Note: the PDK is modified. The flow below ran on ASAP7 with modified .lib files, in which the cells' delays, pin capacitances and power were randomly rescaled. The results are therefore not those of the original ASAP7. The other PDK files (.lef, .gds, wire RC) are unchanged.

File: src/rtl/tx_line.sv
// tx_line: 8N1 UART transmitter fed from a synchronous TX FIFO read port.
// Define TX_PARITY_EN to insert an even-parity bit between the data bits and the stop bit(s).

module tx_line #(
  parameter int unsigned CLKS_PER_BIT = 434,
  parameter int unsigned STOP_BITS    = 1
) (
  input  logic       CLK_50MHz,
  input  logic       ARESETn,
  input  logic       fifo_empty,
  output logic       readen,
  input  logic [7:0] data,
  output logic       UART_TX,
  output logic       busy
);

  localparam int unsigned CNT_W  = 16;
  localparam int unsigned BIT_W  = 3;
  localparam int unsigned DATA_W = 8;

`ifdef TX_PARITY_EN
  typedef enum logic [2:0] {
    S_IDLE   = 3'd0,
    S_REQ    = 3'd1,
    S_LOAD   = 3'd2,
    S_START  = 3'd3,
    S_DATA   = 3'd4,
    S_PARITY = 3'd5,
    S_STOP   = 3'd6
  } state_t;
`else
  typedef enum logic [2:0] {
    S_IDLE  = 3'd0,
    S_REQ   = 3'd1,
    S_LOAD  = 3'd2,
    S_START = 3'd3,
    S_DATA  = 3'd4,
    S_STOP  = 3'd6
  } state_t;
`endif

  state_t              r_state;
  logic [CNT_W-1:0]    r_cnt;
  logic [BIT_W-1:0]    r_bit_cnt;
  logic [DATA_W-1:0]   r_shift;
  logic                r_tx;
  logic                r_readen;
  logic                r_busy;

  state_t              w_state_nxt;
  logic [CNT_W-1:0]    w_cnt_nxt;
  logic [BIT_W-1:0]    w_bit_cnt_nxt;
  logic [DATA_W-1:0]   w_shift_nxt;
  logic                w_tx_nxt;
  logic                w_readen_nxt;
  logic                w_busy_nxt;
  logic                w_terminal;
  logic                w_last_data;
  logic                w_last_stop;

  assign w_terminal  = (r_cnt == CNT_W'(CLKS_PER_BIT - 1));
  assign w_last_data = (r_bit_cnt == BIT_W'(DATA_W - 1));
  assign w_last_stop = (r_bit_cnt == BIT_W'(STOP_BITS - 1));

  // State and all registered datapath/outputs; reset forces the line idle at once
  always_ff @(posedge CLK_50MHz or negedge ARESETn) begin
    if (!ARESETn) begin
      r_state   <= S_IDLE;
      r_cnt     <= '0;
      r_bit_cnt <= '0;
      r_shift   <= '0;
      r_tx      <= 1'b1;
      r_readen  <= 1'b0;
      r_busy    <= 1'b0;
    end else begin
      r_state   <= w_state_nxt;
      r_cnt     <= w_cnt_nxt;
      r_bit_cnt <= w_bit_cnt_nxt;
      r_shift   <= w_shift_nxt;
      r_tx      <= w_tx_nxt;
      r_readen  <= w_readen_nxt;
      r_busy    <= w_busy_nxt;
    end
  end

  // Next-state logic
  always_comb begin
    w_state_nxt = r_state;
    case (r_state)
      S_IDLE:  if (!fifo_empty) w_state_nxt = S_REQ;
      S_REQ:   w_state_nxt = S_LOAD;
      S_LOAD:  w_state_nxt = S_START;
      S_START: if (w_terminal) w_state_nxt = S_DATA;
      S_DATA: begin
        if (w_terminal && w_last_data) begin
`ifdef TX_PARITY_EN
          w_state_nxt = S_PARITY;
`else
          w_state_nxt = S_STOP;
`endif
        end
      end
`ifdef TX_PARITY_EN
      S_PARITY: if (w_terminal) w_state_nxt = S_STOP;
`endif
      S_STOP:  if (w_terminal && w_last_stop) w_state_nxt = S_IDLE;
      default: w_state_nxt = S_IDLE;
    endcase
  end

  // Next values of the registered outputs, shift register and counters
  always_comb begin
    w_cnt_nxt     = r_cnt + CNT_W'(1);
    w_bit_cnt_nxt = r_bit_cnt;
    w_shift_nxt   = r_shift;
    w_tx_nxt      = r_tx;
    w_readen_nxt  = 1'b0;
    w_busy_nxt    = (w_state_nxt != S_IDLE);

    // Bit-period counter restarts on every state entry and on each terminal count
    if ((w_state_nxt != r_state) || w_terminal || (r_state == S_IDLE)) begin
      w_cnt_nxt = '0;
    end

    case (r_state)
      S_IDLE: w_readen_nxt = !fifo_empty;
      S_LOAD: begin
        w_shift_nxt   = data;
        w_tx_nxt      = 1'b0;
        w_bit_cnt_nxt = '0;
      end
      S_START: if (w_terminal) w_tx_nxt = r_shift[0];
      S_DATA: begin
        if (w_terminal) begin
          if (w_last_data) begin
            w_bit_cnt_nxt = '0;
`ifdef TX_PARITY_EN
            w_tx_nxt = ^r_shift;
`else
            w_tx_nxt = 1'b1;
`endif
          end else begin
            w_bit_cnt_nxt = r_bit_cnt + BIT_W'(1);
            w_tx_nxt      = r_shift[r_bit_cnt + BIT_W'(1)];
          end
        end
      end
`ifdef TX_PARITY_EN
      S_PARITY: begin
        if (w_terminal) begin
          w_tx_nxt      = 1'b1;
          w_bit_cnt_nxt = '0;
        end
      end
`endif
      S_STOP: begin
        if (w_terminal) begin
          w_bit_cnt_nxt = w_last_stop ? '0 : r_bit_cnt + BIT_W'(1);
        end
      end
      default: ;
    endcase
  end

  assign readen  = r_readen;
  assign UART_TX = r_tx;
  assign busy    = r_busy;

endmodule

File: config.mk
export PLATFORM = asap7
export DESIGN_NAME = tx_line
export DESIGN_NICKNAME = d
export VERILOG_FILES = /design/src/rtl/tx_line.sv
export SDC_FILE = /design/constraint.sdc
export NUM_CORES = 1
export LEC_CHECK = 0
export BC_NLDM_LIB_FILES = /design/modified/asap7sc7p5t_AO_RVT_FF_nldm_211120.lib /design/modified/asap7sc7p5t_INVBUF_RVT_FF_nldm_220122.lib /design/modified/asap7sc7p5t_OA_RVT_FF_nldm_211120.lib /design/modified/asap7sc7p5t_SIMPLE_RVT_FF_nldm_211120.lib /design/modified/asap7sc7p5t_SEQ_RVT_FF_nldm_220123.lib
export BUFFER_PORTS_ARGS = -buffer_cell BUFx2_ASAP7_75t_R
export CAP_MARGIN = 20
export CELL_PAD_IN_SITES_DETAIL_PLACEMENT = 0
export CELL_PAD_IN_SITES_GLOBAL_PLACEMENT = 1
export CORE_ASPECT_RATIO = 0.8
export CORE_MARGIN = 1.5
export CORE_UTILIZATION = 50
export CORNER = BC
export CTS_CLUSTER_DIAMETER = 25
export DETAILED_ROUTE_END_ITERATION = 10
export HOLD_SLACK_MARGIN = 10.0
export PLACE_DENSITY_LB_ADDON = 0.3
export SLEW_MARGIN = 20
export SYNTH_ARGS = -nofsm -noshare
export SYNTH_HDL_FRONTEND = slang
export SYNTH_SLANG_ARGS = --single-unit
File: constraint.sdc
# times in ps, capacitances in fF
create_clock -name CLK_50MHz -period 850 [get_ports CLK_50MHz]
set_input_delay 127.5 -clock CLK_50MHz [delete_from_list [all_inputs] [get_ports CLK_50MHz]]
set_output_delay 127.5 -clock CLK_50MHz [all_outputs]
set_load 3 [all_outputs]
File: asap7_excerpts/config.mk
# From asap7/config.mk (excerpt)
# The design's config.mk overrides what is set with ?=.
export DONT_USE_CELLS          = *x1p*_ASAP7* *xp*_ASAP7*
export DONT_USE_CELLS          += SDF* ICG*
export IO_PLACER_H             ?= M4
export IO_PLACER_V             ?= M5
export PLACE_DENSITY ?= 0.60
export MIN_ROUTING_LAYER       ?= M2
export MIN_CLK_ROUTING_LAYER   ?= M4
export MAX_ROUTING_LAYER       ?= M7
File: asap7_excerpts/tech.lef
# From asap7/lef/asap7_tech_1x_201209.lef (excerpt)
LAYER M1
  TYPE ROUTING ;
  DIRECTION VERTICAL ;
  PITCH 0.036 ;
  WIDTH 0.018 ;
END M1
LAYER M2
  TYPE ROUTING ;
  DIRECTION HORIZONTAL ;
  WIDTH 0.018 ;
  PITCH 0.045 0.036 ;
END M2
LAYER M3
  TYPE ROUTING ;
  DIRECTION VERTICAL ;
  PITCH 0.036 ;
  WIDTH 0.018 ;
END M3
LAYER M4
  TYPE ROUTING ;
  DIRECTION HORIZONTAL ;
  PITCH 0.048 ;
  WIDTH 0.024 ;
END M4
LAYER M5
  TYPE ROUTING ;
  DIRECTION VERTICAL ;
  PITCH 0.048 ;
  WIDTH 0.024 ;
END M5
LAYER M6
  TYPE ROUTING ;
  DIRECTION HORIZONTAL ;
  PITCH 0.064 ;
  WIDTH 0.032 ;
END M6
LAYER M7
  TYPE ROUTING ;
  DIRECTION VERTICAL ;
  PITCH 0.064 ;
  WIDTH 0.032 ;
  TYPE ROUTING ;
  DIRECTION VERTICAL ;
END M7
# From asap7/lef/asap7sc7p5t_28_R_1x_220121a.lef (excerpt)
SITE asap7sc7p5t
  CLASS CORE ;
  SIZE 0.054 BY 0.270 ;
END asap7sc7p5t
File: asap7_excerpts/setRC.tcl
# From asap7/setRC.tcl (excerpt)
# kohm/um and fF/um, for estimates until the routed wires are extracted.
set_layer_rc -layer M2 -resistance 4.62311E-02 -capacitance 1.84542E-01
set_layer_rc -layer M3 -resistance 3.63251E-02 -capacitance 1.53955E-01
set_layer_rc -layer M4 -resistance 2.03083E-02 -capacitance 1.89434E-01
set_layer_rc -layer M5 -resistance 1.93005E-02 -capacitance 1.71593E-01
set_layer_rc -layer M6 -resistance 1.18619E-02 -capacitance 1.76146E-01
set_layer_rc -layer M7 -resistance 1.25311E-02 -capacitance 1.47030E-01
set_wire_rc -signal -resistance 3.23151E-02 -capacitance 1.73323E-01
set_wire_rc -clock -resistance 5.13971E-02 -capacitance 1.44549E-01
File: asap7_excerpts/modified/cells.lib
/* modified .lib: these are not the original PDK's values */
/* Excerpt of the modified library that the flow read. Cells: for some kinds of gate, the type with
   the most total area after synthesis (run 1). It also covers part of the worst setup path after
   synthesis (run 1). Some of that path's arcs have their delay table, with only the index points
   near the path's slews and loads. Further tables are examples, with their first few index points
   only. All files have the units and conditions of the first. Other cells, attributes and tables
   are omitted. */
/* /design/modified/asap7sc7p5t_AO_RVT_FF_nldm_211120.lib (modified) */
library (asap7sc7p5t_AO_RVT_FF_nldm_211120) {
  delay_model : table_lookup;
  capacitive_load_unit (1,ff);
  leakage_power_unit : "1pW";
  time_unit : "1ps";
  voltage_unit : "1V";
  nom_voltage : 0.77;
  lu_table_template (delay_template_7x7_x1) {
    variable_1 : input_net_transition;
    variable_2 : total_output_net_capacitance;
  }
  power_lut_template (power_template_7x7_x1) {
    variable_1 : input_transition_time;
    variable_2 : total_output_net_capacitance;
  }
  cell (AO21x1_ASAP7_75t_R) {
    area : 0.08748;
    leakage_power () {
      value : 192.735;
    }
    pin (Y) {
      direction : output;
      function : "(A1 * A2) + (B)";
      timing () {
        related_pin : "A1";
        timing_sense : positive_unate;
        timing_type : combinational;
        cell_rise (delay_template_7x7_x1) {
          index_1 ("5, 10, 20");
          index_2 ("0.72, 1.44, 2.88");
          values ( \
            "23.0113, 27.2564, 34.86", \
            "24.6498, 28.9018, 36.4953", \
            "27.3626, 31.6924, 39.3667" \
          );
        }
      }
      internal_power () {
        related_pin : "B";
        when : "(!A1 * !A2)";
        rise_power (power_template_7x7_x1) {
          index_1 ("5, 10");
          index_2 ("0.72, 1.44");
          values ( \
            "0.123317, 0.129119", \
            "0.117396, 0.12217" \
          );
        }
      }
    }
    pin (A1) {
      direction : input;
      capacitance : 0.843211;
    }
    pin (A2) {
      direction : input;
      capacitance : 0.862475;
    }
    pin (B) {
      direction : input;
      capacitance : 0.86287;
    }
  }
}
/* /design/modified/asap7sc7p5t_INVBUF_RVT_FF_nldm_220122.lib (modified) */
library (asap7sc7p5t_INVBUF_RVT_FF_nldm_211120) {
  lu_table_template (delay_template_7x7_x1) {
    variable_1 : input_net_transition;
    variable_2 : total_output_net_capacitance;
  }
  cell (BUFx2_ASAP7_75t_R) {
    area : 0.0729;
    leakage_power () {
      value : 135.687;
    }
    pin (Y) {
      direction : output;
      function : "A";
    }
    pin (A) {
      direction : input;
      capacitance : 0.675139;
    }
  }
  cell (BUFx3_ASAP7_75t_R) {
    area : 0.08748;
    pin (Y) {
      direction : output;
      function : "A";
      timing () {
        related_pin : "A";
        timing_sense : positive_unate;
        timing_type : combinational;
        cell_fall (delay_template_7x7_x1) {
          index_1 ("20, 40");
          index_2 ("5.76, 11.52, 23.04");
          values ( \
            "41.5442, 50.9765, 68.7784", \
            "51.0161, 60.634, 78.5203" \
          );
        }
      }
    }
    pin (A) {
      direction : input;
      capacitance : 0.81141;
    }
  }
  cell (INVx1_ASAP7_75t_R) {
    area : 0.04374;
    leakage_power () {
      value : 68.1679;
    }
    pin (Y) {
      direction : output;
      function : "!A";
      timing () {
        related_pin : "A";
        timing_sense : negative_unate;
        timing_type : combinational;
        cell_rise (delay_template_7x7_x1) {
          index_1 ("5, 10");
          index_2 ("0.72, 1.44");
          values ( \
            "9.11207, 12.5768", \
            "11.7051, 15.5272" \
          );
        }
      }
    }
    pin (A) {
      direction : input;
      capacitance : 0.793111;
    }
  }
}
/* /design/modified/asap7sc7p5t_OA_RVT_FF_nldm_211120.lib (modified) */
library (asap7sc7p5t_OA_RVT_FF_nldm_211120) {
  lu_table_template (delay_template_7x7_x1) {
    variable_1 : input_net_transition;
    variable_2 : total_output_net_capacitance;
  }
  cell (OA21x2_ASAP7_75t_R) {
    area : 0.10206;
    leakage_power () {
      value : 277.04;
    }
    pin (Y) {
      direction : output;
      function : "(A1 * B) + (A2 * B)";
      timing () {
        related_pin : "A1";
        timing_sense : positive_unate;
        timing_type : combinational;
        cell_rise (delay_template_7x7_x1) {
          index_1 ("5, 10, 20");
          index_2 ("1.44, 2.88");
          values ( \
            "25.8794, 30.0666", \
            "28.2975, 32.4858", \
            "32.9338, 37.0789" \
          );
        }
      }
    }
    pin (A1) {
      direction : input;
      capacitance : 0.729661;
    }
    pin (A2) {
      direction : input;
      capacitance : 0.765218;
    }
    pin (B) {
      direction : input;
      capacitance : 0.750859;
    }
  }
}
/* /design/modified/asap7sc7p5t_SIMPLE_RVT_FF_nldm_211120.lib (modified) */
library (asap7sc7p5t_SIMPLE_RVT_FF_nldm_250407) {
  lu_table_template (delay_template_7x7) {
    variable_1 : input_net_transition;
    variable_2 : total_output_net_capacitance;
  }
  power_lut_template (power_template_7x7) {
    variable_1 : input_transition_time;
    variable_2 : total_output_net_capacitance;
  }
  cell (AND2x4_ASAP7_75t_R) {
    area : 0.1458;
    pin (Y) {
      direction : output;
      function : "(A * B)";
      timing () {
        related_pin : "B";
        timing_sense : positive_unate;
        timing_type : combinational;
        cell_rise (delay_template_7x7) {
          index_1 ("10, 20");
          index_2 ("2.88, 5.76");
          values ( \
            "31.3227, 36.3568", \
            "36.5307, 41.5944" \
          );
        }
      }
    }
    pin (A) {
      direction : input;
      capacitance : 1.68115;
    }
    pin (B) {
      direction : input;
      capacitance : 1.62008;
    }
  }
  cell (AND3x1_ASAP7_75t_R) {
    area : 0.08748;
    cell_leakage_power : 135.413;
    leakage_power () {
      value : 135.413;
    }
    pin (Y) {
      direction : output;
      function : "(A * B * C)";
      internal_power () {
        related_pin : "C";
        rise_power (power_template_7x7) {
          index_1 ("5, 10");
          index_2 ("0.72, 1.44");
          values ( \
            "0.412822, 0.424033", \
            "0.40065, 0.411739" \
          );
        }
      }
    }
    pin (A) {
      direction : input;
      capacitance : 0.97345;
    }
    pin (B) {
      direction : input;
      capacitance : 0.912546;
    }
    pin (C) {
      direction : input;
      capacitance : 0.961671;
    }
  }
  cell (NAND2x1_ASAP7_75t_R) {
    area : 0.08748;
    cell_leakage_power : 97.8506;
    leakage_power () {
      value : 97.8506;
    }
    pin (Y) {
      direction : output;
      function : "(!A) + (!B)";
      timing () {
        related_pin : "A";
        timing_sense : negative_unate;
        timing_type : combinational;
        cell_rise (delay_template_7x7) {
          index_1 ("5, 10, 20");
          index_2 ("0.72, 1.44, 2.88");
          values ( \
            "9.22838, 11.6111, 16.2427", \
            "11.1788, 13.5758, 18.2389", \
            "14.6302, 17.4822, 22.3292" \
          );
        }
      }
    }
    pin (A) {
      direction : input;
      capacitance : 1.34872;
    }
    pin (B) {
      direction : input;
      capacitance : 1.35069;
    }
  }
  cell (NOR2x1_ASAP7_75t_R) {
    area : 0.08748;
    cell_leakage_power : 105.049;
    leakage_power () {
      value : 105.049;
    }
    pin (Y) {
      direction : output;
      function : "(!A * !B)";
      timing () {
        related_pin : "A";
        timing_sense : negative_unate;
        timing_type : combinational;
        cell_rise (delay_template_7x7) {
          index_1 ("5, 10, 20");
          index_2 ("0.72, 1.44");
          values ( \
            "8.9924, 11.496", \
            "10.6076, 13.1912", \
            "12.6886, 15.7689" \
          );
        }
      }
    }
    pin (A) {
      direction : input;
      capacitance : 1.31822;
    }
    pin (B) {
      direction : input;
      capacitance : 1.33607;
    }
  }
  cell (OR3x1_ASAP7_75t_R) {
    area : 0.08748;
    cell_leakage_power : 95.3768;
    leakage_power () {
      value : 95.3768;
    }
    pin (Y) {
      direction : output;
      function : "(A) + (B) + (C)";
    }
    pin (A) {
      direction : input;
      capacitance : 0.777897;
    }
    pin (B) {
      direction : input;
      capacitance : 0.729693;
    }
    pin (C) {
      direction : input;
      capacitance : 0.769059;
    }
  }
  cell (OR4x1_ASAP7_75t_R) {
    area : 0.10206;
    pin (Y) {
      direction : output;
      function : "(A) + (B) + (C) + (D)";
      timing () {
        related_pin : "C";
        timing_sense : positive_unate;
        timing_type : combinational;
        cell_fall (delay_template_7x7) {
          index_1 ("40, 80");
          index_2 ("0.72, 1.44, 2.88");
          values ( \
            "60.0673, 65.896, 75.2432", \
            "69.1723, 75.1525, 84.8025" \
          );
        }
      }
    }
    pin (A) {
      direction : input;
      capacitance : 0.781747;
    }
    pin (B) {
      direction : input;
      capacitance : 0.730238;
    }
    pin (C) {
      direction : input;
      capacitance : 0.728677;
    }
    pin (D) {
      direction : input;
      capacitance : 0.750227;
    }
  }
  cell (OR4x2_ASAP7_75t_R) {
    area : 0.11664;
    pin (Y) {
      direction : output;
      function : "(A) + (B) + (C) + (D)";
      timing () {
        related_pin : "C";
        timing_sense : positive_unate;
        timing_type : combinational;
        cell_fall (delay_template_7x7) {
          index_1 ("20, 40, 80");
          index_2 ("2.88, 5.76");
          values ( \
            "72.6115, 82.8917", \
            "79.2434, 89.5402", \
            "89.9464, 100.601" \
          );
        }
      }
    }
    pin (A) {
      direction : input;
      capacitance : 0.781774;
    }
    pin (B) {
      direction : input;
      capacitance : 0.730624;
    }
    pin (C) {
      direction : input;
      capacitance : 0.727903;
    }
    pin (D) {
      direction : input;
      capacitance : 0.749361;
    }
  }
  cell (OR5x1_ASAP7_75t_R) {
    area : 0.11664;
    pin (Y) {
      direction : output;
      function : "(A) + (B) + (C) + (D) + (E)";
      timing () {
        related_pin : "D";
        timing_sense : positive_unate;
        timing_type : combinational;
        cell_fall (delay_template_7x7) {
          index_1 ("40, 80, 160");
          index_2 ("0.72, 1.44");
          values ( \
            "71.3285, 77.6111", \
            "78.8085, 85.2857", \
            "90.885, 97.676" \
          );
        }
      }
    }
    pin (A) {
      direction : input;
      capacitance : 0.675135;
    }
    pin (B) {
      direction : input;
      capacitance : 0.621749;
    }
    pin (C) {
      direction : input;
      capacitance : 0.619364;
    }
    pin (D) {
      direction : input;
      capacitance : 0.619847;
    }
    pin (E) {
      direction : input;
      capacitance : 0.668362;
    }
  }
  cell (TIEHIx1_ASAP7_75t_R) {
    area : 0.04374;
    cell_leakage_power : 1.66915;
    leakage_power () {
      value : 1.66915;
    }
    pin (H) {
      direction : output;
      function : "1";
    }
  }
  cell (XOR2x2_ASAP7_75t_R) {
    area : 0.16038;
    cell_leakage_power : 244.466;
    leakage_power () {
      value : 244.466;
    }
    pin (Y) {
      direction : output;
      function : "(A * !B) + (!A * B)";
      timing () {
        related_pin : "B";
        timing_sense : non_unate;
        timing_type : combinational;
        cell_rise (delay_template_7x7) {
          index_1 ("10, 20, 40, 80");
          index_2 ("1.44, 2.88");
          values ( \
            "36.5646, 40.3456", \
            "40.8273, 44.605", \
            "47.2048, 50.9656", \
            "56.5014, 60.2673" \
          );
        }
      }
    }
    pin (A) {
      direction : input;
      capacitance : 1.35432;
    }
    pin (B) {
      direction : input;
      capacitance : 1.47117;
    }
  }
}
/* /design/modified/asap7sc7p5t_SEQ_RVT_FF_nldm_220123.lib (modified) */
library (asap7sc7p5t_SEQ_RVT_FF_nldm_220123) {
  lu_table_template (delay_template_7x7) {
    variable_1 : input_net_transition;
    variable_2 : total_output_net_capacitance;
  }
  power_lut_template (passive_power_template_7x1) {
    variable_1 : input_transition_time;
  }
  cell (DFFASRHQNx1_ASAP7_75t_R) {
    area : 0.37908;
    leakage_power () {
      value : 409.943;
    }
    pin (QN) {
      direction : output;
      function : "IQN";
      timing () {
        related_pin : "CLK";
        timing_sense : non_unate;
        timing_type : rising_edge;
        cell_fall (delay_template_7x7) {
          index_1 ("5, 10, 20");
          index_2 ("1.44, 2.88, 5.76");
          values ( \
            "46.9112, 54.2377, 65.4123", \
            "48.6944, 56.0216, 67.1929", \
            "51.9377, 59.275, 70.4468" \
          );
        }
      }
    }
    pin (CLK) {
      direction : input;
      capacitance : 0.593719;
      internal_power () {
        when : "(!D * !RESETN * !SETN * !QN)";
        rise_power (passive_power_template_7x1) {
          index_1 ("5, 10, 20");
          values ( \
            "0.250875, 0.247245, 0.243729" \
          );
        }
      }
    }
    pin (D) {
      direction : input;
      capacitance : 0.735646;
    }
    pin (RESETN) {
      direction : input;
      capacitance : 0.947433;
    }
    pin (SETN) {
      direction : input;
      capacitance : 1.37406;
    }
    ff (IQN,IQNN) {
      clear : "!SETN";
      clocked_on : "CLK";
      next_state : "!D";
      preset : "!RESETN";
    }
  }
}
Results with the modified .lib:
# Use of the excerpt's cells after synthesis (run 1)
[synth_cells_by_type] cell="DFFASRHQNx1" n=33 area_um2=12.510
[synth_cells_by_type] cell="AND3x1" n=17 area_um2=1.487
[synth_cells_by_type] cell="AO21x1" n=17 area_um2=1.487
[synth_cells_by_type] cell="NOR2x1" n=13 area_um2=1.137
[synth_cells_by_type] cell="NAND2x1" n=12 area_um2=1.050
[synth_cells_by_type] cell="OR3x1" n=9 area_um2=0.787
[synth_cells_by_type] cell="XOR2x2" n=4 area_um2=0.642
[synth_cells_by_type] cell="BUFx2" n=7 area_um2=0.510
[synth_cells_by_type] cell="INVx1" n=10 area_um2=0.437
[synth_cells_by_type] cell="OA21x2" n=4 area_um2=0.408
[synth_cells_by_type] cell="BUFx3" n=3 area_um2=0.262
[synth_cells_by_type] cell="OR4x2" n=2 area_um2=0.233
[synth_cells_by_type] cell="OR4x1" n=2 area_um2=0.204
[synth_cells_by_type] cell="AND2x4" n=1 area_um2=0.146
[synth_cells_by_type] cell="OR5x1" n=1 area_um2=0.117
[synth_cells_by_type] cell="TIEHIx1" n=1 area_um2=0.044
[synth_cells_by_type] cell="types not in the excerpt (16)" n=44 area_um2=5.059
[synth_cells_by_type] cell="total" n=180 area_um2=26.521

# Cell delays on the worst setup path before layout (run 1)
# No wires, ideal clock.
[synth_launch] path_kind="flip-flop to flip-flop" launch_clk_at_ps=0.0
[synth_arcs] cell="DFFASRHQNx1" pins="CLK->QN" edge_in_out="rise->fall" input_transition_ps=0.0 output_load_fF=5.65 cell_delay_ps=63.2
[synth_arcs] cell="OR5x1" pins="D->Y" edge_in_out="fall->fall" input_transition_ps=46.3 output_load_fF=0.81 cell_delay_ps=73.3
[synth_arcs] cell="BUFx3" pins="A->Y" edge_in_out="fall->fall" input_transition_ps=24.1 output_load_fF=5.87 cell_delay_ps=43.7
[synth_arcs] cell="OR4x2" pins="C->Y" edge_in_out="fall->fall" input_transition_ps=26.2 output_load_fF=5.11 cell_delay_ps=82.6
[synth_arcs] cell="OR4x1" pins="C->Y" edge_in_out="fall->fall" input_transition_ps=43.0 output_load_fF=2.41 cell_delay_ps=72.9
[synth_arcs] cell="XOR2x2" pins="B->Y" edge_in_out="fall->rise" input_transition_ps=37.2 output_load_fF=1.62 cell_delay_ps=46.8
[synth_arcs] cell="AND2x4" pins="B->Y" edge_in_out="rise->rise" input_transition_ps=14.3 output_load_fF=0.74 cell_delay_ps=29.8
[synth_capture] t_arrival_ps=412.3 required_time_ps=832.5 setup_slack_ps=420.3

Results with the modified .lib:
==> results of run 1 <==
cell families after synthesis:
| family | Yosys count |
|---|---|
| compound gates | 32 |
| xor+xnor | 4 |
| buf+inv | 23 |
| flops | 33 |
| other cells | 1 |
| simple gates | 87 |
layer usage:
layer	vias to the layer above	wire, µm
M7	-	0
M6	0	0
M5	0	9
M4	13	47
M3	121	198
M2	946	178
M1	665	-
per-stage QoR:
stage / util / setup WS (ps) / hold slack [ps]
5_1_grt: 0.597 / 387 / 53.9
3_5_place_dp: 0.584 / 402 / 66.7
3_3_place_gp: 0.584 / 408 / 66.2
6_report: 0.597 / 395 / 55.7
4_1_cts: 0.597 / 396 / 55.7
2_1_floorplan: - / 420 / 64.1
cell type report:
type | instances | area, µm² | share of cell area
repair buffers | 14 | 1.04 | 0.0345
clock inverters | 1 | 0.0729 | 0.00243
multi-input cells | 123 | 12.5 | 0.416
well taps | 46 | 1.34 | 0.0447
tie cells | 33 | 1.44 | 0.0481
inverters | 12 | 0.554 | 0.0185
clock buffers | 7 | 0.554 | 0.0185
flip-flops and latches | 33 | 12.5 | 0.417
power by group through the flow:
| stage | Clock (mW) | Sequential, mW | Combinational (mW) |
|---|---|---|---|
| 4_1_cts | 0.0328 | 0.0648 | 0.0558 |
| 3_5_place_dp | 0 | 0.0656 | 0.0556 |
| 6_report | 0.0325 | 0.0648 | 0.0556 |
| 5_1_grt | 0.0344 | 0.0660 | 0.0580 |
| 2_1_floorplan | 0 | 0.0625 | 0.0525 |
| 3_3_place_gp | 0 | 0.0653 | 0.0552 |
state kept, by name (all words and copies together), names as in the netlist:
name / cells
UART_TX: 1
busy: 1
r_bit_cnt: 3
r_cnt: 16
r_shift: 8
r_state: 3
readen: 1
how the worst min path moves through the flow:
stage | end | cells past startpoint | slack (ps) | from
after global routing | r_cnt[10]$_DFF_PN0_ | 1 | 54 | ARESETn
after floorplan | r_shift[0]$_DFFE_PN0P_ | 2 | 64 | r_shift[0]$_DFFE_PN0P_
final | r_cnt[10]$_DFF_PN0_ | 1 | 56 | ARESETn
after CTS | r_cnt[10]$_DFF_PN0_ | 1 | 56 | ARESETn
after global placement | r_shift[0]$_DFFE_PN0P_ | 2 | 66 | r_shift[0]$_DFFE_PN0P_
after detailed placement | r_shift[0]$_DFFE_PN0P_ | 2 | 67 | r_shift[0]$_DFFE_PN0P_
layout by cell type (no fill, tap or decap), types with 3 or more instances in the layout:
master | netlist | layout
AO21x1 | 17 | 17
XOR2x2 | 4 | 4
NOR2x1 | 13 | 13
AO32x1 | 3 | 3
NAND2x1 | 12 | 12
AND3x1 | 17 | 17
OR3x1 | 9 | 9
OA21x2 | 4 | 4
INVx1 | 10 | 10
OR2x2 | 5 | 5
AND4x1 | 5 | 5
DFFASRHQNx1 | 33 | 33
BUFx2 | 7 | 19
OAI21x1 | 3 | 3
TIEHIx1 | 1 | 33
AND2x2 | 12 | 12
==> reports/metrics.yaml, run 1 <==
setup_path:
  cp.depth: 5
  r2r-start: "r_cnt[0]$_DFF_PN0_"
  worstPathRequired_ps: 921
  setup.worst_path.start: "r_cnt[0]$_DFF_PN0_"
  path_buf_inv: 0
  worstPathArrival_ps: 526
  critPathKind: "register to register"
  crit_end: "r_cnt[15]$_DFF_PN0_"
  worstSetupEndpointType: "register"
  path_delay_family: "simple AND/OR/NAND/NOR gates"
  r2r_cells: 5
  crit_chain: "OR5x1 -> OR4x2 -> OR4x1 -> XOR2x2 -> AND2x4"
  critPathSlowestCell: "OR5x1"
  cp-start-kind: "register"
  reg2reg_slack_ps: 395
  cp_slowest_stage_delay_ps: 110
  cp_max_fo: 6
  r2r_end: "r_cnt[15]$_DFF_PN0_"
clock_tree:
  clock-sinks: 33
  cts_tree: "built"
  cts_hold_buf: 0
  htreeDepth: 2
  cts.clk_slew.worst_paths_ps: 51
  cts_buffer_depth: 2
  cts_setup_buffers: 0
  insertion_delay_ps: 83
  numCtsBuffers: 5
  root_buffer: "BUFx2"
  cts_resized: 0
synthesis:
  synth_comb_area_leader: "simple AND/OR/NAND/NOR gates"
  synth_most_common_cell: "DFFASRHQNx1"
  synthAdderAreaFrac: 0
  ys_top_cells_by_area: "DFFASRHQNx1, AND3x1, AO21x1, NOR2x1, AND2x2"
  yosysTopAreaCell: "DFFASRHQNx1"
  avgSynthCellArea_um2: 0.147
  ys_seq_area_frac: 0.472
  synth_area_um2: 26.5
  synth_cell_type_count: 32
  synthSimpleGateAreaFrac: 0.315
  synthTopCellsByCount: "DFFASRHQNx1, AND3x1, AO21x1, NOR2x1"
  synth-compound-area-share: 0.132
  synthXorXnorAreaFrac: 0.0242
  synth_top_area_frac: 0.472
  yosys_warnings: 1
  synthCells: 180
  synthArstFlopShare: 1.00
  yosys_register_bits: 33
  synth_ff_type: "DFFASRHQNx1"
placement:
  place_hpwl_um: 320
  place_congestion: 0.524
  placed_area_um2: 29.4
  place_inst: 261
  port_buffers: 13
die:
  coreArea_um2: 50.3
  start_util: 0.527
  ios: 14
  die_h_um: 9.51
  dieArea_um2: 106
  row_count: 23
  die_width_um: 11.1
power:
  intPower_mw: 0.0866
  p_sw_frac: 0.433
  power_density_mw_per_mm2: 5090
  ir_drop_mv: 1.72
  pwr-share-seq: 0.424
  leakage_nw: 28.4
  combPwrFrac: 0.364
  power_mw: 0.153
  power.net_switching_mw: 0.0662
  power.share.clock: 0.213
global_routing:
  m2_usage: 0.123
  overflow: 0
  track_usage: 0.0521
  grt_max_degree: 22
  grt_first_pass_wirelength_um: 718
  use_m4: 0.0262
  grt.busiest_layer: "M2"
  grt_pass1_vias: 1586
  m3_usage: 0.0935
drt:
  via_per_inst: 6.49
  final_antenna_net_count: 0
  wl_per_cell_um: 1.61
  route.vias.total: 1745
  firstDrtPassIters: 3
  drcViolationCount: 0
  drt_iter0_drc: 29
  wl_um: 433
layout:
  nets: 233
  layout-area-overhead-vs-synth_pct: 13.1
  antennaDiodeCount: 0
  design_area_um2: 30.0
  drive_gt1_frac: 0.274
  instances_no_fill: 269
  n_fill_cell: 271
sta:
  worstMarginPinSlew_ps: 243
  fin_crit_ps: 455
  slew_headroom: 0.242
  min_period_over_period: 0.535
  fin_tns_setup_ps: 0
  rsz0062_at_grt: "no"
  finalSetupViolations: 0
  fmax_mhz: 2200
  hold_viol_final: 0
  finClkSkew_ps: 6.35
  maxSlewViolCount: 0
outcome:
  status: "finished, final reports clean"
hold_path:
  hold_path_class: "input port to asynchronous set/reset pin"
job:
  max_cap_viol_count: 0
Power figures use the tool's default switching activity.
==> inputs of run 2 (changes only) <==
- ABC_AREA: not set -> 1
- CORE_UTILIZATION: 50 -> 49
- clock period: 850 -> 420 ps (I/O delays scaled with it)
Results with the modified .lib:
==> run 2 against run 1 <==
Compared with the run above: clock skew rose by 0.88 ps; via count grew 8.0%; worst setup slack lost 320 ps; core utilization shrank 2.6 points; critical path depth unchanged; area after synthesis up 19%; fmax increased by 33%; cell area rose by 19%; first-iteration DRC count up 86%; clock power rose by 100%; global-route usage fell by 0.14 points; critical path type unchanged.
==> reports/metrics.yaml, run 2 <==
drt:
  m2Wirelength_um: 225  # +26%
  firstDrtPassIters: 2  # -1
  drt_iter0_drc: 54  # +86%
  drcViolationCount: 0  # unchanged
  via_per_inst: 5.61  # -14%
  m3_length_um: 195  # -1.5%
  wl_um: 467  # +7.9%
  m4_wirelength_um: 31  # -34%
  final_antenna_net_count: 0  # unchanged
  wl_per_cell_um: 1.39  # -14%
  route.vias.total: 1884  # +8.0%
  top_layer: "M5"
die:
  die_width_um: 12.0  # +7.4%
  die_h_um: 10.2  # +6.9%
  dieArea_um2: 122  # +15%
  row_count: 26  # +13%
  start_util: 0.503  # -0.0240
  ios: 14  # unchanged
  coreArea_um2: 62.5  # +24%
setup_path:
  r2r-start: "r_state[1]$_DFF_PN0_"
  critPathSlowestCell: "DFFASRHQNx1"
  path_buf_inv: 2  # +2
  path_delay_family: "compound AO/OA/AOI/OAI gates"
  r2r_end: "r_cnt[1]$_DFF_PN0_"
  cp-start-kind: "register"
  worstPathArrival_ps: 411  # -115 ps
  cp_max_fo: 11  # +5
  r2r_cells: 5  # unchanged
  reg2reg_slack_ps: 77  # -318 ps
  worstSetupEndpointType: "register"
  worstPathRequired_ps: 488  # -433 ps
  cp_slowest_stage_delay_ps: 76  # -35 ps
  critPathKind: "register to register"
  crit_chain: "INVx1 -> OA211x2 -> NOR3x2 -> INVx2 -> AOI21x1"
sta:
  fin_tns_setup_ps: 0  # unchanged
  worstMarginPinSlew_ps: 196  # -47.1 ps
  rsz0062_at_grt: "no"
  min_period_over_period: 0.816  # +0.281
  final.setup.worst_slack_ps: 77.4  # -318 ps
  finalSetupViolations: 0  # unchanged
  finClkSkew_ps: 7.23  # +0.881 ps
  maxSlewViolCount: 0  # unchanged
  hold_viol_final: 0  # unchanged
  slew_headroom: 0.389  # +0.147
  fin_crit_ps: 343  # -112 ps
  fmax_mhz: 2920  # +33%
layout:
  largest_reg_flops: 16  # unchanged
  top_register: "r_cnt"
  final_cell_mix: "NAND2x1, NOR2x1, DFFASRHQNx1, TIEHIx1, BUFx2"
  utilization: 0.570  # -0.0261
  instances_no_fill: 336  # +25%
  antennaDiodeCount: 0  # unchanged
  drive_gt1_frac: 0.246  # -0.0271
  layout-area-overhead-vs-synth_pct: 13.3
  nets: 294  # +26%
  final_common_cell: "NAND2x1"
  biggestRegsByFlops: "r_cnt x16, r_shift x8"
clock_tree:
  cts_resized: 0  # unchanged
  cts_tree: "built"
  numCtsBuffers: 5  # unchanged
  cts_setup_buffers: 0  # unchanged
  root_buffer: "BUFx2"
  insertion_delay_ps: 84  # +2 ps
  htreeDepth: 2  # unchanged
  cts_buffer_depth: 2  # unchanged
  clock-sinks: 33  # unchanged
  cts.clk_slew.worst_paths_ps: 52  # about the same
synthesis:
  synth_cell_type_count: 30  # -6.3%
  ys_seq_area_frac: 0.397  # -0.0743
  synth_top_area_frac: 0.397  # -0.0743
  synthCells: 229  # +27%
  ys_top_cells_by_area: "DFFASRHQNx1, NAND2x1, NOR2x1, NOR2x2, INVx1"
  synth_area_um2: 31.5  # +19%
  synthArstFlopShare: 1.00  # unchanged
  yosys_warnings: 1  # unchanged
  avgSynthCellArea_um2: 0.137  # -6.7%
  synthTopCellsByCount: "NAND2x1, NOR2x1, DFFASRHQNx1, INVx1, AO21x1"
  synth_ff_type: "DFFASRHQNx1"
  yosys_register_bits: 33  # unchanged
  yosysTopAreaCell: "DFFASRHQNx1"
  synth_most_common_cell: "NAND2x1"
placement:
  dpl_worst_slack_ps: 86.0  # -316 ps
  place_inst: 320  # +23%
  place_congestion: 0.547  # +4.4%
  port_buffers: 13  # unchanged
  place_hpwl_um: 354  # +11%
global_routing:
  grt_max_degree: 27  # +23%
  track_usage: 0.0508  # -0.00136
  grt_first_pass_wirelength_um: 778  # +8.4%
  grt_pass1_vias: 1705  # +7.5%
  overflow: 0  # unchanged
power:
  power_density_mw_per_mm2: 4030  # -21%
  leakage_nw: 35.2  # +24%
  ir_drop_mv: 1.19  # -31%
job:
  max_cap_viol_count: 0  # unchanged
outcome:
  status: "finished, final reports clean"
hold_path:
  hold_path_class: "input port to asynchronous set/reset pin"
-- run 2: routing by layer --
| metal | global-route usage | vias up |
|---|---|---|
| M3 | 0.0813 | 73 |
| M5 | 0.0196 | 0 |
| M7 | 0 | - |
| M1 | - | 762 |
| M4 | 0.0165 | 11 |
| M6 | 0 | 0 |
| M2 | 0.134 | 1038 |
-- run 2: power breakdown --
group / leakage [nW] / switching [mW] / internal, mW
sequential: 8.03 / 0.00150 / 0.0618
combinational: 26.5 / 0.00942 / 0.00491
clock: 0.645 / 0.0470 / 0.0193
total: 35.2 / 0.0579 / 0.0859
-- run 2: kinds of logic (layout without fill, tap and decap cells) --
| kind of cell | Yosys count | count (layout) | synth area share |
|---|---|---|---|
| simple gates | 125 | 125 | 0.412 |
| compound gates | 24 | 24 | 0.0801 |
| other cells | 1 | 33 | 0.00139 |
| xor+xnor | 4 | 4 | 0.0204 |
| flops | 33 | 33 | 0.397 |
| buf+inv | 42 | 65 | 0.0885 |
-- run 2: through the flow --
step | area, µm² | power [mW] | hold WS (ps)
2_1_floorplan | 32.9 | 0.0726 | 33.1
3_3_place_gp | 34.5 | 0.0777 | 71.1
3_5_place_dp | 34.5 | 0.0777 | 71.1
4_1_cts | 35.7 | 0.145 | 19.6
5_1_grt | 35.7 | 0.150 | 18.4
6_report | 35.7 | 0.144 | 16.8
-- run 2: worst max path at each step --
stage,slack [ps],startpoint,cells after the start,endpoint
3_3_place_gp,91,r_state[1]$_DFF_PN0_,5,r_cnt[1]$_DFF_PN0_
3_5_place_dp,86,r_state[1]$_DFF_PN0_,5,r_cnt[1]$_DFF_PN0_
6_report,77,r_state[1]$_DFF_PN0_,5,r_cnt[1]$_DFF_PN0_
4_1_cts,76,r_state[1]$_DFF_PN0_,5,r_cnt[1]$_DFF_PN0_
2_1_floorplan,125,r_cnt[1]$_DFF_PN0_,8,r_cnt[9]$_DFF_PN0_
5_1_grt,66,r_state[1]$_DFF_PN0_,5,r_cnt[1]$_DFF_PN0_
-- run 2: final cells by class --
cell class | count | area (µm²)
Sequential cell | 33 | 12.5
Clock buffer | 7 | 0.554
Multi-Input combinational cell | 153 | 16.1
Inverter | 35 | 1.82
Timing Repair Buffer | 22 | 1.62
Fill cell | 344 | 26.9
Tap cell | 52 | 1.52
Tie cell | 33 | 1.44
Clock inverter | 1 | 0.0729
-- run 2: repair_timing --
item / CTS / global route
endpoints found under the setup margin: 0 / 0
hold endpoints to repair: 8 / 0
hold buffers: 8 / 0
==> inputs of run 3 (changes only) <==
- CORE_UTILIZATION: 49 -> 44
- clock period: 420 -> 282 ps (I/O delays scaled with it)
Results with the modified .lib:
==> run 3 against run 2 <==
Compared with the run above: the flow now finishes with violations (negative setup slack); non-clock buffer count increased by 57; via count increased by 13%; fmax increased by 10%; core utilization increased by 4.4 points; critical path depth increased by 2; combinational power increased by 61%; register-to-register slack got worse by 110 ps; final cell count increased by 18%; sequential share of layout area decreased by 5.4 points; critical path type unchanged; largest cell class unchanged; largest power group unchanged; highest routed layer unchanged.
==> reports/metrics.yaml, run 3 (synthesized netlist as in run 2, its figures left out) <==
die:
  die_h_um: 10.6  # +3.9%
  start_util: 0.460  # -0.0437
  ios: 14  # unchanged
  coreArea_um2: 68.5  # +9.5%
  dieArea_um2: 132  # +8.2%
  die_width_um: 12.5  # +4.1%
  row_count: 27  # +3.8%
sta:
  maxSlewViolCount: 0  # unchanged
  holdWs_ps: 13.2  # -3.58 ps
  worstMarginPinSlew_ps: 96.5  # -99.0 ps
  fin_crit_ps: 311  # -31.2 ps
  min_period_over_period: 1.10  # +0.289
  fmax_mhz: 3210  # +10%
  rsz0062_at_grt: "yes"
  finalSetupViolations: 17  # +17
  final.setup.worst_slack_ps: -29.4  # -107 ps
  slew_headroom: 0.698  # +0.309
  hold_viol_final: 0  # unchanged
  finClkSkew_ps: 7.03  # -0.200 ps
outcome:
  status: "finished with violations"
  violations: "negative setup slack"
job:
  max_cap_viol_count: 0  # unchanged
clock_tree:
  numCtsBuffers: 5  # unchanged
  htreeDepth: 2  # unchanged
  cts_tree: "built"
  cts_buffer_depth: 2  # unchanged
  root_buffer: "BUFx2"
  cts.clk_slew.worst_paths_ps: 52  # about the same
  clock-sinks: 33  # unchanged
  insertion_delay_ps: 84  # about the same
drt:
  route.vias.total: 2138  # +13%
  via_per_inst: 5.41  # -3.5%
  m3_length_um: 239  # +23%
  firstDrtPassIters: 3  # +1
  wl_um: 529  # +13%
  drt_iter0_drc: 43  # -20%
  m2Wirelength_um: 242  # +7.6%
  final_antenna_net_count: 0  # unchanged
  drcViolationCount: 0  # unchanged
  m4_wirelength_um: 34  # +9.7%
  wl_per_cell_um: 1.34  # -3.6%
setup_path:
  crit_end: "r_cnt[11]$_DFF_PN0_"
  r2r_cells: 7  # +2
  worstPathRequired_ps: 349  # -139 ps
  critPathKind: "register to register"
  reg2reg_slack_ps: -29  # -107 ps
  cp-start-kind: "register"
  r2r-start: "r_cnt[1]$_DFF_PN0_"
  worstPathArrival_ps: 379  # -32 ps
  setup.worst_path.start: "r_cnt[1]$_DFF_PN0_"
  cp_max_fo: 7  # -4
  worstSetupEndpointType: "register"
  r2r_end: "r_cnt[11]$_DFF_PN0_"
global_routing:
  grt_max_degree: 14  # -48%
  grt_pass1_vias: 2039  # +20%
  overflow: 0  # unchanged
  track_usage: 0.0530  # +0.00223
  grt_first_pass_wirelength_um: 901  # +16%
layout:
  layout-area-overhead-vs-synth_pct: 33.8
  utilization: 0.615  # +0.0443
  top_register: "r_cnt"
  antennaDiodeCount: 0  # unchanged
  largest_reg_flops: 16  # unchanged
  register_area_um2: 12.5  # unchanged
  final_cell_mix: "BUFx3, NAND2x1, NOR2x1"
  n_fill_cell: 367  # +6.7%
  biggestRegsByFlops: "r_cnt x16, r_shift x8"
  multi_input_area_um2: 17.0  # +5.1%
  final_common_cell: "BUFx3"
  drive_gt1_frac: 0.431  # +0.185
  instances_no_fill: 395  # +18%
  nets: 351  # +19%
placement:
  place_congestion: 0.532  # -2.7%
  place_inst: 366  # +14%
  port_buffers: 13  # unchanged
  place_hpwl_um: 418  # +18%
power:
  leakage_nw: 50.1  # +42%
  power_density_mw_per_mm2: 5150  # +28%
  ir_drop_mv: 1.75  # +46%
hold_path:
  hold_path_class: "input port to register"
run 3: changes by cell type in the layout (fill, tap and decap cells not counted), sizes merged:
cell  delta
BUF     +57
run 3: per-layer routing:
metal	GRT usage	vias up	part of all wire
M1	-	876	-
M2	0.134	1186	0.46
M3	0.0943	66	0.45
M6	0	0	0
M4	0.0160	10	0.064
M7	0	-	0
M5	0.0157	0	0.023
run 3: worst min path at each step:
| stage | start | to | cells after the start |
|---|---|---|---|
| after global placement | UART_TX$_DFFE_PN1P_ | UART_TX$_DFFE_PN1P_ | 3 |
| after detailed placement | UART_TX$_DFFE_PN1P_ | UART_TX$_DFFE_PN1P_ | 3 |
| after floorplan | ARESETn | UART_TX$_DFFE_PN1P_ | 0 |
| after CTS | data[1] | r_shift[1]$_DFFE_PN0P_ | 3 |
| after global routing | data[3] | r_shift[3]$_DFFE_PN0P_ | 3 |
| final | data[6] | r_shift[6]$_DFFE_PN0P_ | 3 |
run 3: cell type report:
cell class / instances / share of cell area
clock buffers: 7 / 0.0132
clock inverters: 1 / 0.00173
inverters: 35 / 0.0481
multi-input cells: 153 / 0.403
flip-flops and latches: 33 / 0.297
well taps: 54 / 0.0374
tie cells: 33 / 0.0343
repair buffers: 79 / 0.166
run 3: what timing repair did:
action / in CTS / in global routing
hold buffers: 12 / 1
hold endpoints to repair: 24 / 1
resized for setup: 11 / 9
endpoints found under the setup margin: 25 / 25
setup buffers: 7 / 1
pin swaps: 15 / 9
run 3: where the power goes:
| group | switching (mW) | internal [mW] | leakage, nW |
|---|---|---|---|
| logic | 0.0146 | 0.00857 | 41.4 |
| registers | 0.00223 | 0.0919 | 8.03 |
| clock network | 0.0707 | 0.0287 | 0.645 |
run 3: through the flow:
step | total power [mW] | setup slack (ps) | area, µm² | setup TNS [ps]
2_1_floorplan | 0.108 | -9.96 | 33.4 | -72.1
3_3_place_gp | 0.116 | -17.8 | 39.1 | -91.0
3_5_place_dp | 0.116 | -20.9 | 39.1 | -108
4_1_cts | 0.219 | -24.3 | 41.7 | -231
5_1_grt | 0.225 | -35.8 | 42.1 | -416
6_report | 0.217 | -29.4 | 42.1 | -284
run 3: worst max-delay path: stages (launching register included):
cell	delay, ps
DFFASRHQNx1	83
NAND2x1	28
NOR2x1	23
NAND2x2	17
NOR2x2	20
NOR3x2	36
BUFx6f	45
AND3x1	39
